--- src/rtl/fetch_stage.sv ---
// fetch_stage: instruction fetch with PC ownership, request/ack memory handshake,
// redirect with in-flight drop, and a 1-entry skid buffer toward decode.
module fetch_stage #(
  parameter logic [31:0] RESET_PC = 32'h0000_0000
) (
  input  logic        clock,
  input  logic        reset,
  output logic        imem_ren,
  output logic [31:0] imem_addr,
  input  logic [31:0] imem_rdata,
  input  logic        imem_ack,
  input  logic        redirect,
  input  logic [31:0] redirect_pc,
  input  logic        stall,
  output logic        if_valid,
  output logic [31:0] if_instr,
  output logic [31:0] if_pc,
  output logic [31:0] if_pc_plus4,
  output logic        fetch_err
);
  typedef enum logic [1:0] {REQ, DRAIN, HOLD} state_t;
  state_t      state;
  logic        running;
  logic [31:0] pc;
  logic [31:0] fetch_addr;
  logic [31:0] skid_instr;
  logic [31:0] skid_pc;
  logic [31:0] target;
  logic [31:0] next_addr;
  logic        slot_free;
  assign target    = {redirect_pc[31:2], 2'b00};
  assign next_addr = fetch_addr + 32'd4;
  assign slot_free = !if_valid || !stall;
  // running stays low for the first edge after reset so the bus is idle during reset
  assign imem_ren  = running && state != HOLD;
  assign imem_addr = running ? fetch_addr : 32'd0;
  always_ff @(posedge clock or negedge reset) begin
    if (!reset) begin
      state       <= REQ;
      running     <= 1'b0;
      pc          <= RESET_PC;
      fetch_addr  <= RESET_PC;
      skid_instr  <= 32'd0;
      skid_pc     <= 32'd0;
      if_valid    <= 1'b0;
      if_instr    <= 32'd0;
      if_pc       <= 32'd0;
      if_pc_plus4 <= 32'd0;
      fetch_err   <= 1'b0;
    end else if (!running) begin
      running <= 1'b1;
    end else if (redirect) begin
      pc       <= target;
      if_valid <= 1'b0;
      if (redirect_pc[1:0] != 2'b00) fetch_err <= 1'b1;
      // an unacked request must stay on the bus until the memory completes it
      if (state != HOLD && !imem_ack) begin
        state <= DRAIN;
      end else begin
        state      <= REQ;
        fetch_addr <= target;
      end
    end else begin
      case (state)
        REQ: begin
          if (imem_ack && slot_free) begin
            if_instr    <= imem_rdata;
            if_pc       <= fetch_addr;
            if_pc_plus4 <= next_addr;
            if_valid    <= 1'b1;
            pc          <= next_addr;
            fetch_addr  <= next_addr;
          end else if (imem_ack) begin
            skid_instr <= imem_rdata;
            skid_pc    <= fetch_addr;
            pc         <= next_addr;
            state      <= HOLD;
          end else if (!stall) begin
            if_valid <= 1'b0;
          end
        end
        HOLD: begin
          if (!stall) begin
            if_instr    <= skid_instr;
            if_pc       <= skid_pc;
            if_pc_plus4 <= skid_pc + 32'd4;
            if_valid    <= 1'b1;
            fetch_addr  <= pc;
            state       <= REQ;
          end
        end
        DRAIN: begin
          if (imem_ack) begin
            fetch_addr <= pc;
            state      <= REQ;
          end
        end
        default: state <= REQ;
      endcase
    end
  end
endmodule

--- config.mk ---
export PLATFORM = asap7
export DESIGN_NAME = fetch_stage
export DESIGN_NICKNAME = d
export VERILOG_FILES = /design/src/rtl/fetch_stage.sv
export SDC_FILE = /design/constraint.sdc
export NUM_CORES = 1
export LEC_CHECK = 0
export BUFFER_PORTS_ARGS = -buffer_cell BUFx2_ASAP7_75t_R
export CAP_MARGIN = 20
export CORE_UTILIZATION = 45
export CORNER = BC
export CTS_BUF_LIST = BUFx16f_ASAP7_75t_R
export DETAILED_ROUTE_END_ITERATION = 6
export PLACE_DENSITY = 0.72
export SYNTH_ARGS = -nofsm -noshare
export SYNTH_HDL_FRONTEND = slang
export SYNTH_SLANG_ARGS = --single-unit
--- constraint.sdc ---
# times in ps, capacitances in fF
create_clock -name clock -period 230 [get_ports clock]
set_input_delay 11.5 -clock clock [delete_from_list [all_inputs] [get_ports clock]]
set_output_delay 11.5 -clock clock [all_outputs]
set_load 2 [all_outputs]
==> results of run 1 <==
power groups by stage:
stage | clock [W] | combinational, W | sequential (W)
after floorplan | 0 | 0.00164 | 0.00238
after global placement | 0 | 0.00236 | 0.00240
after detailed placement | 0 | 0.00237 | 0.00241
after CTS | 0.00117 | 0.00251 | 0.00237
after global routing | 0.00121 | 0.00264 | 0.00240
final | 0.00116 | 0.00254 | 0.00238
flip-flops by register name (all words and copies together), names as in the netlist, 2 cells and up:
register	cells
skid_pc	32
if_pc	32
if_instr	32
fetch_addr	32
skid_instr	32
pc	32
if_pc_plus4	30
state	2
final cells by class:
| class | instances | area (um2) |
|---|---|---|
| timing repair buffer | 516 | 42.63 |
| sequential | 227 | 86.05 |
| inverter | 157 | 6.882 |
| fill | 2088 | 170.6 |
| tap | 150 | 4.374 |
| multi-input combinational | 827 | 87.48 |
| tie | 228 | 9.973 |
| clock buffer | 15 | 4.811 |
| clock inverter | 9 | 0.5832 |
repair_timing:
item,in CTS,in global routing
hold buffers,165,0
pin swaps,1,26
hold endpoints to repair,161,0
endpoints found under the setup margin,11,61
gates cloned,0,4
resized for setup,3,17
setup buffers,7,13
per-layer routing:
metal	routed length [um]	track usage [%]	vias to the layer above
M1	-	-	5562
M2	1719	28.69	8680
M3	2353	22.33	1332
M4	759	3.311	123
M5	103	1.547	2
M6	0	0	0
M7	0	0	-
metrics by stage:
| stage | hold slack, ps | cell area (um2) | total power [W] | cells |
|---|---|---|---|---|
| global placement | 25.79 | 222.2 | 0.004755 | 1916 |
| detailed placement | 26.26 | 222.2 | 0.004781 | 1916 |
| finish | 2.309 | 242.8 | 0.006081 | 2129 |
| floorplan | -5.404 | 198.9 | 0.004022 | 1559 |
| CTS | 0.3161 | 240.5 | 0.006052 | 2112 |
| global route | 2.616 | 242.8 | 0.006249 | 2129 |
layout by cell type, fill, tap and decap left out, types with 5 or more instances in the layout:
cell type	synthesis	layout
BUFx3	3	120
OAI21x1	21	21
AO21x1	104	104
OA22x2	5	5
OR2x2	13	13
BUFx16f	0	15
OA21x2	72	72
OA211x2	123	123
OR3x1	31	30
OAI22x1	8	8
AOI21x1	85	85
INVx2	0	6
INVx1	157	157
BUFx2	115	363
AND3x1	22	21
OR4x1	29	28
NAND2x1	143	139
XOR2x2	8	8
NOR2x1	71	70
AO221x1	12	12
XNOR2x2	27	27
AND2x2	14	14
OR5x1	8	8
DFFASRHQNx1	227	227
BUFx6f	2	26
TIEHIx1	1	228
worst max-delay path: stages, from the launching register on:
cell and delay (ps):
DFFASRHQNx1 43, OR5x1 38, OR4x1 31, BUFx3 19, OR4x1 27, XOR2x2 24, AO221x1 21, OA21x2 16
Yosys cell counts (12+ instances only):
cell type / number / area [um2]
DFFASRHQNx1: 227 / 86.05
AND3x1: 22 / 1.925
OR2x2: 13 / 1.137
OR4x1: 29 / 2.960
OA211x2: 123 / 14.35
XNOR2x2: 27 / 4.330
OR3x1: 31 / 2.712
OA21x2: 72 / 7.348
AND2x2: 14 / 1.225
NOR2x1: 71 / 6.211
AO221x1: 12 / 1.750
BUFx2: 115 / 8.384
NAND2x1: 143 / 12.51
INVx1: 157 / 6.867
AO21x1: 104 / 9.098
OAI21x1: 21 / 2.449
AOI21x1: 85 / 9.914
cell families (layout without fill, tap and decap cells):
family | Yosys count | count (layout)
xor gates and xnor gates | 37 | 37
other | 1 | 228
DFF | 227 | 227
buffers and inverters | 278 | 697
AOI/OAI and AO/OA | 450 | 450
and+or+nand+nor | 339 | 340
path summary, 6_finish.rpt:
path                                      from              end  slack (ps)  depth (start not counted)
worst max-delay path                skid_pc[5]  if_pc_plus4[20]          -5                          7
worst min-delay path            redirect_pc[4]    fetch_addr[4]           2                          4
worst max register to register      skid_pc[5]  if_pc_plus4[20]          -5                          7
worst min register to register          pc[23]           pc[23]          39                          1
max in group asynchronous                reset   if_pc_plus4[7]         168                          4
min in group asynchronous                reset      if_instr[1]           4                          4
==> impl_metrics.json, run 1 <==
{
  "status": "finished with violations",
  "violations": "setup timing",
  "synth-seq-cells": 227,
  "swShare_pct": 35.35,
  "synth_comb_area_leader": "compound AO/OA/AOI/OAI gates",
  "ctsHtreeMaxLevel": 1,
  "final_max_slew_viol_count": 0,
  "synth.distinct_cells": 39,
  "finalWorstPathRequiredPeriod_ps": 235.4,
  "synth_compound_area_share_pct": 26.53,
  "clk_pin_slew_ps": 13,
  "place.detailed.hpwl_mm": 3.587,
  "start_kind": "register",
  "cp_max_fo": 6,
  "combPwrFrac_pct": 41.8,
  "area_growth_pct": 28.65,
  "portBuffers": 199,
  "final_util_pct": 58.74,
  "die_w_um": 22.48,
  "ant_nets": 0,
  "cts_buffers": 14,
  "first_iter_violations": 475,
  "max_slew_margin_pct": 56.06,
  "path_class": "register to register",
  "tritoncts": "done",
  "std_cell_rows": 75,
  "power_density_nw_per_um2": 25040,
  "antenna_cells": 0,
  "io_pins": 200,
  "pre_cts_ws_ps": -2.289,
  "synthSimpleGateAreaFrac_pct": 16.26,
  "grt_pass1_vias": 13640,
  "core_um2": 413.3,
  "gp_congestion": 0.6216,
  "finalWirelength_mm": 4.937,
  "wl_per_cell_um": 2.319,
  "syn-cell-area_um2": 188.7,
  "clock_latency_ps": 57,
  "finalHoldViolCount": 0,
  "p_int_w": 0.003931,
  "max_freq_mhz": 4249,
  "clock_path_buffers": 3,
  "pwr-share-seq_pct": 39.1,
  "rsz0062_at_grt": "yes",
  "worst_setup_path_end_kind": "register",
  "vias": 15700,
  "ys_seq_area_share_pct": 45.60,
  "fin_crit_sh_pct": 102.3,
  "syn_avg_cell_area_um2": 0.1417,
  "peakVddDrop_mv": 8.602,
  "die_h_um": 22.48,
  "synthArstFlopShare_pct": 100.0,
  "fin_worst_skew_ps": 5.121,
  "p_switching_w": 0.002149,
  "grt_usage_pct": 11.38,
  "critPathRequiredTime_ps": 270,
  "crit_arrival_ps": 275,
  "setup_viol": 4,
  "synth_fa_ha_area_share_pct": 0,
  "drcViolationCount": 0,
  "final_nets": 2040,
  "grt_pass1_wl_mm": 7.456,
  "cts-root-buf": "BUFx16f",
  "max_slew.worst_pin.slew_ps": 140.6,
  "cap_viol_max_count": 0,
  "final.setup.tns_ps": -13.61,
  "start_util_pct": 45.66,
  "synth-xor-area-share_pct": 3.160,
  "yosys_warnings": 1,
  "power.share.clock_pct": 19.1,
  "min_path_type": "input pin to register",
  "first_pass_iters": 4,
  "drt-vias-per-instance": 7.374,
  "synthCells": 1332,
  "fin_ws_ps": -5.365,
  "grt_max_degree": 68,
  "drive_above_1_share_pct": 41.54,
  "cts.sink_count": 227,
  "gr-total-overflow": 0,
  "synth_ff_type": "DFFASRHQNx1",
  "p_leak_nw": 135.1,
  "dieArea_um2": 505.3
}
No activity file was read; power rests on OpenSTA's default activity.
==> run 2, diff against run 1 <==
Clock period 230 ps to 209 ps, I/O delays scaled along.
==> run 2 against run 1 <==
Net effect:
- the run still ends with setup timing unresolved
- combinational power is 15% higher
- critical path type unchanged
- core utilization is 4.4 points higher
- first-iteration DRC count is 7.2% lower
- die area stayed put
- clock power is 12% higher
- sequential power is 11% higher
- cell count is 4.5% higher
- global-route usage is 0.25 points higher
- cell area is 7.6% higher
- total power is 12% higher
- critical endpoint is now if_pc_plus4[31]
==> impl_metrics.json, run 2 (synthesis gave the netlist of run 1 again) <==
{
  "status": "finished with violations",
  "violations": "setup timing",
  "crit_arrival_ps": 277,
  "grt_usage_pct": 11.63,
  "setup_viol": 162,
  "drt-vias-per-instance": 7.266,
  "final_nets": 2136,
  "power_density_nw_per_um2": 26190,
  "tritoncts": "done",
  "critPathSlowestCell": "DFFASRHQNx1",
  "gr-total-overflow": 0,
  "portBuffers": 199,
  "max_slew_margin_pct": 57.32,
  "cp_common_cell": "OR5x1",
  "finalWorstPathRequiredPeriod_ps": 238.2,
  "wl_per_cell_um": 2.342,
  "grt_max_degree": 67,
  "p_switching_w": 0.002444,
  "area_growth_pct": 38.37,
  "final_cell_mix": "366 x BUFx2, 228 x TIEHIx1, 227 x DFFASRHQNx1",
  "final_util_pct": 63.17,
  "rsz0062_at_grt": "yes",
  "die_w_um": 22.48,
  "slowest_delay_ps": 43,
  "drive_above_1_share_pct": 47.13,
  "finalWirelength_mm": 5.211,
  "die_h_um": 22.48,
  "clk_pin_slew_ps": 16,
  "cts-root-buf": "BUFx16f",
  "cts_buffers": 14,
  "wl_m4_um": 755,
  "clock_path_buffers": 3,
  "fin_ws_ps": -29.20,
  "critPathRequiredTime_ps": 248,
  "min_path_type": "input pin to register",
  "finalInstanceArea_um2": 261.1,
  "max_freq_mhz": 4198,
  "dpl_cell_area_um2": 227.7,
  "worst_setup_path_end_kind": "register",
  "std_cell_rows": 75,
  "instances_no_fill": 2225,
  "wl_m3_mm": 2.514,
  "path_cells": "OR5x1 > OR4x1 > OR5x1 > OR3x2 > XNOR2x1 > OA222x2",
  "cp_top_family": "simple AND/OR/NAND/NOR gates",
  "vias": 16170,
  "pwr-share-seq_pct": 38.4,
  "num-fill-cells": 1994,
  "pre_cts_ws_ps": -35.90,
  "grt_pass1_wl_mm": 7.632,
  "max_slew.worst_pin.slew_ps": 136.6,
  "place.detailed.hpwl_mm": 3.632,
  "power.share.clock_pct": 19.0,
  "finalHoldViolCount": 0,
  "io_pins": 200,
  "cap_viol_max_count": 0,
  "path_class": "register to register",
  "swShare_pct": 35.74,
  "place_inst": 1965,
  "peakVddDrop_mv": 8.446,
  "first_pass_iters": 4,
  "start_util_pct": 45.66,
  "first_iter_violations": 441,
  "grt_pass1_vias": 14070,
  "cts.sink_count": 227,
  "combPwrFrac_pct": 42.5,
  "dieArea_um2": 505.3,
  "gp_congestion": 0.6246,
  "cp.buffers_inverters": 0,
  "start_kind": "register",
  "hold-worst-slack_ps": 4.984,
  "core_um2": 413.3,
  "final_max_slew_viol_count": 0,
  "ctsHtreeMaxLevel": 1,
  "cp_max_fo": 4,
  "drcViolationCount": 0,
  "antenna_cells": 0,
  "p_int_w": 0.004394,
  "ant_nets": 0,
  "p_leak_nw": 161.2,
  "fin_worst_skew_ps": 6.333,
  "fin_crit_sh_pct": 114.0,
  "clock_latency_ps": 56,
  "m2_length_mm": 1.836,
  "final_common_cell": "BUFx2"
}
[run 2: cell count changes in the layout (fill, tap and decap cells not counted), moves of 4 or more]
cell,before,now
AND2x2,14,10
AND2x4,0,4
AND3x4,1,6
BUFx12f,3,25
BUFx3,120,145
BUFx4f,0,6
BUFx6f,26,66
NAND2x1,139,107
NAND2x2,4,36
NOR2x1,70,52
NOR2x2,1,19
[run 2: power groups by stage]
| stage | Combinational [W] | Clock, W | Sequential, W |
|---|---|---|---|
| 2_1_floorplan | 0.00183 | 0 | 0.00262 |
| 3_3_place_gp | 0.00266 | 0 | 0.00263 |
| 3_5_place_dp | 0.00267 | 0 | 0.00264 |
| 4_1_cts | 0.00281 | 0.00130 | 0.00261 |
| 5_1_grt | 0.00302 | 0.00134 | 0.00265 |
| 6_report | 0.00291 | 0.00130 | 0.00263 |
[run 2: area by class of cell]
type	count	area [um2]	area share [%]
timing repair buffer	611	56.56	21.66
sequential	227	86.05	32.95
tie	228	9.973	3.819
clock buffer	15	4.811	1.843
clock inverter	9	0.8894	0.3406
inverter	157	6.998	2.680
tap	150	4.374	1.675
multi-input combinational	828	91.47	35.03
[run 2: worst min-delay path, delay by kind of cell]
family,cells,cell delay (ps)
buffers and inverters,3,34
AOI/OAI and AO/OA,2,23
and+or+nand+nor,1,7
[run 2: worst paths after layout]
path	slack, ps	cells after the start	from	endpoint
max in group asynchronous	144	4	reset	if_pc_plus4[9]
min	5	6	redirect_pc[17]	pc[17]
max reg2reg	-29	6	skid_pc[5]	if_pc_plus4[31]
min in group asynchronous	6	4	reset	if_instr[1]
min reg2reg	39	1	pc[5]	pc[5]
max	-29	6	skid_pc[5]	if_pc_plus4[31]
[run 2: per-layer routing]
layer,vias up,global-route usage (%),part of all wire [%]
M4,121,3.318,14
M1,5757,-,-
M2,8924,29.09,35
M3,1365,22.92,48
M6,0,0,0
M5,0,1.747,2.0
M7,-,0,0
[run 2: timing repair]
action                                  CTS  global route
endpoints found under the setup margin   74           218
hold buffers                            167             0
pin swaps                                55            58
setup buffers                            34            20
gates resized for setup                  62           127
gates cloned                              5            15
endpoints found under the hold margin   163             0
[run 2: through the flow]
step	TNS (ps)	total power, W
6_report	-1557	0.006838
5_1_grt	-2432	0.007016
4_1_cts	-894.5	0.006717
3_5_place_dp	-581.8	0.005319
3_3_place_gp	-508.3	0.005291
2_1_floorplan	-879.3	0.004448
==> run 3, diff against run 2 <==
Settings changed: PLACE_DENSITY 0.72 to not set, PLACE_DENSITY_LB_ADDON set to 0.12, TNS_END_PERCENT set to 100.
==> run 3 against run 2 <==
Net effect:
- the flow still finishes with violations (setup timing)
- cell area is 4.0% higher
- sequential cell count stayed put
- global-route usage is 0.32 points higher
- core utilization is 2.5 points higher
- worst setup slack worse by 0.74 ps
- worst hold slack worse by 2.5 ps
- clock skew is 0.24 ps higher
- critical path depth is 1 higher
- non-clock buffer count is 61 higher
- first-iteration DRC count is 12% lower
- clock power hardly changed
- largest cell class unchanged
==> impl_metrics.json, run 3 (synthesis gave the netlist of run 1 again) <==
{
  "status": "finished with violations",
  "violations": "setup timing",
  "die_w_um": 22.48,
  "ctsHtreeMaxLevel": 1,
  "finalWorstPathRequiredPeriod_ps": 238.9,
  "crit_arrival_ps": 276,
  "fin_crit_sh_pct": 114.3,
  "ant_nets": 0,
  "grt_usage_pct": 11.95,
  "gr-total-overflow": 0,
  "cts.sink_count": 227,
  "vias": 16790,
  "grt_pass1_wl_mm": 7.775,
  "clk_pin_slew_ps": 16,
  "cts-root-buf": "BUFx16f",
  "grt_max_degree": 60,
  "finalHoldViolCount": 0,
  "first_iter_violations": 387,
  "critPathSlowestCell": "DFFASRHQNx1",
  "tritoncts": "done",
  "drt-vias-per-instance": 7.340,
  "peakVddDrop_mv": 10.10,
  "place.detailed.hpwl_mm": 3.707,
  "drive_above_1_share_pct": 49.70,
  "io_pins": 200,
  "place_inst": 1962,
  "cp_top_family": "simple AND/OR/NAND/NOR gates",
  "critPathRequiredTime_ps": 246,
  "slowest_delay_ps": 43,
  "final_cell_mix": "367 x BUFx2, 228 x TIEHIx1, 227 x DFFASRHQNx1",
  "gp_congestion": 0.6124,
  "final_nets": 2198,
  "cp.buffers_inverters": 1,
  "area_growth_pct": 43.90,
  "min_path_type": "input pin to asynchronous set/reset pin",
  "worst_setup_path_end_kind": "register",
  "max_slew.worst_pin.slew_ps": 126.7,
  "max_slew_margin_pct": 60.39,
  "clock_latency_ps": 56,
  "fin_worst_skew_ps": 6.574,
  "dieArea_um2": 505.3,
  "start_kind": "register",
  "cp_common_cell": "OR4x1",
  "first_pass_iters": 4,
  "final.setup.tns_ps": -2659,
  "start_util_pct": 45.66,
  "drcViolationCount": 0,
  "hold-worst-slack_ps": 2.471,
  "final_common_cell": "BUFx2",
  "cts_buffers": 14,
  "core_um2": 413.3,
  "portBuffers": 199,
  "power_w": 0.006940,
  "instances_no_fill": 2287,
  "setup_viol": 203,
  "rsz0062_at_grt": "yes",
  "p_leak_nw": 175.1,
  "path_cells": "OR5x1 > OR4x1 > BUFx3 > OR4x1 > XOR2x2 > AO221x1 > OA21x2",
  "startpoint": "skid_pc[6]",
  "die_h_um": 22.48,
  "fin_ws_ps": -29.94,
  "reg2reg_from": "skid_pc[6]",
  "std_cell_rows": 75,
  "cap_viol_max_count": 0,
  "path_class": "register to register",
  "power_density_nw_per_um2": 25560,
  "wl_per_cell_um": 2.523,
  "cp_max_fo": 5,
  "antenna_cells": 0,
  "clock_path_buffers": 3,
  "final_max_slew_viol_count": 0,
  "grt_pass1_vias": 13840,
  "finalWirelength_mm": 5.769,
  "max_freq_mhz": 4185
}
run 3: worst paths after layout:
path	to	slack (ps)	cells after the start
worst max-delay path	if_pc_plus4[20]	-30	7
worst min-delay path	pc[2]	2	4
worst max register to register	if_pc_plus4[20]	-30	7
worst min register to register	pc[1]	38	1
max in group asynchronous	if_pc_plus4[28]	164	4
min in group clock	fetch_addr[8]	3	4
run 3: tightest hold or removal path: cells and delay by family:
kind                   cells  cell delay [ps]
buffers and inverters      4               67
run 3: report_power, final:
part / internal (W) / total (W) / switching [W]
clock network: 0.000673 / 0.00129 / 0.000617
logic: 0.00153 / 0.00302 / 0.00149
registers: 0.00226 / 0.00263 / 0.000369
total: 0.00446 / 0.00694 / 0.00248
run 3: cell type report:
| type | instances | area [um2] |
|---|---|---|
| clock buffer | 15 | 4.811 |
| fill | 2104 | 141.8 |
| tie | 228 | 9.973 |
| tap | 150 | 4.374 |
| multi-input combinational | 829 | 93.17 |
| clock inverter | 9 | 0.5832 |
| timing repair buffer | 672 | 65.61 |
| sequential | 227 | 86.05 |
| inverter | 157 | 6.998 |
run 3: what timing repair did:
item | CTS | global route
setup endpoints to repair | 88 | 214
hold buffers | 166 | 0
pin swaps | 67 | 115
setup buffers | 32 | 65
hold endpoints to repair | 157 | 0
gates resized for setup | 61 | 237
cloned | 7 | 40
run 3: per-stage QoR:
stage / setup WS, ps / cell area [um2] / utilization, %
3_5_place_dp: -27.22 / 227.2 / 54.97
4_1_cts: -28.82 / 251.0 / 60.73
6_report: -29.94 / 271.6 / 65.70
5_1_grt: -32.46 / 271.6 / 65.70
3_3_place_gp: -26.63 / 227.2 / 54.97
2_1_floorplan: -49.27 / 200.0 / -
run 3: metal layers:
metal | GRT usage (%) | wire [um] | part of all wire (%) | up-vias
M1 | - | - | - | 5880
M2 | 30.38 | 2100 | 36 | 9450
M3 | 23.73 | 2839 | 49 | 1322
M4 | 2.734 | 700 | 12 | 134
M5 | 1.723 | 128 | 2.2 | 0
M6 | 0 | 0 | 0 | 0
M7 | 0 | 0 | 0 | -
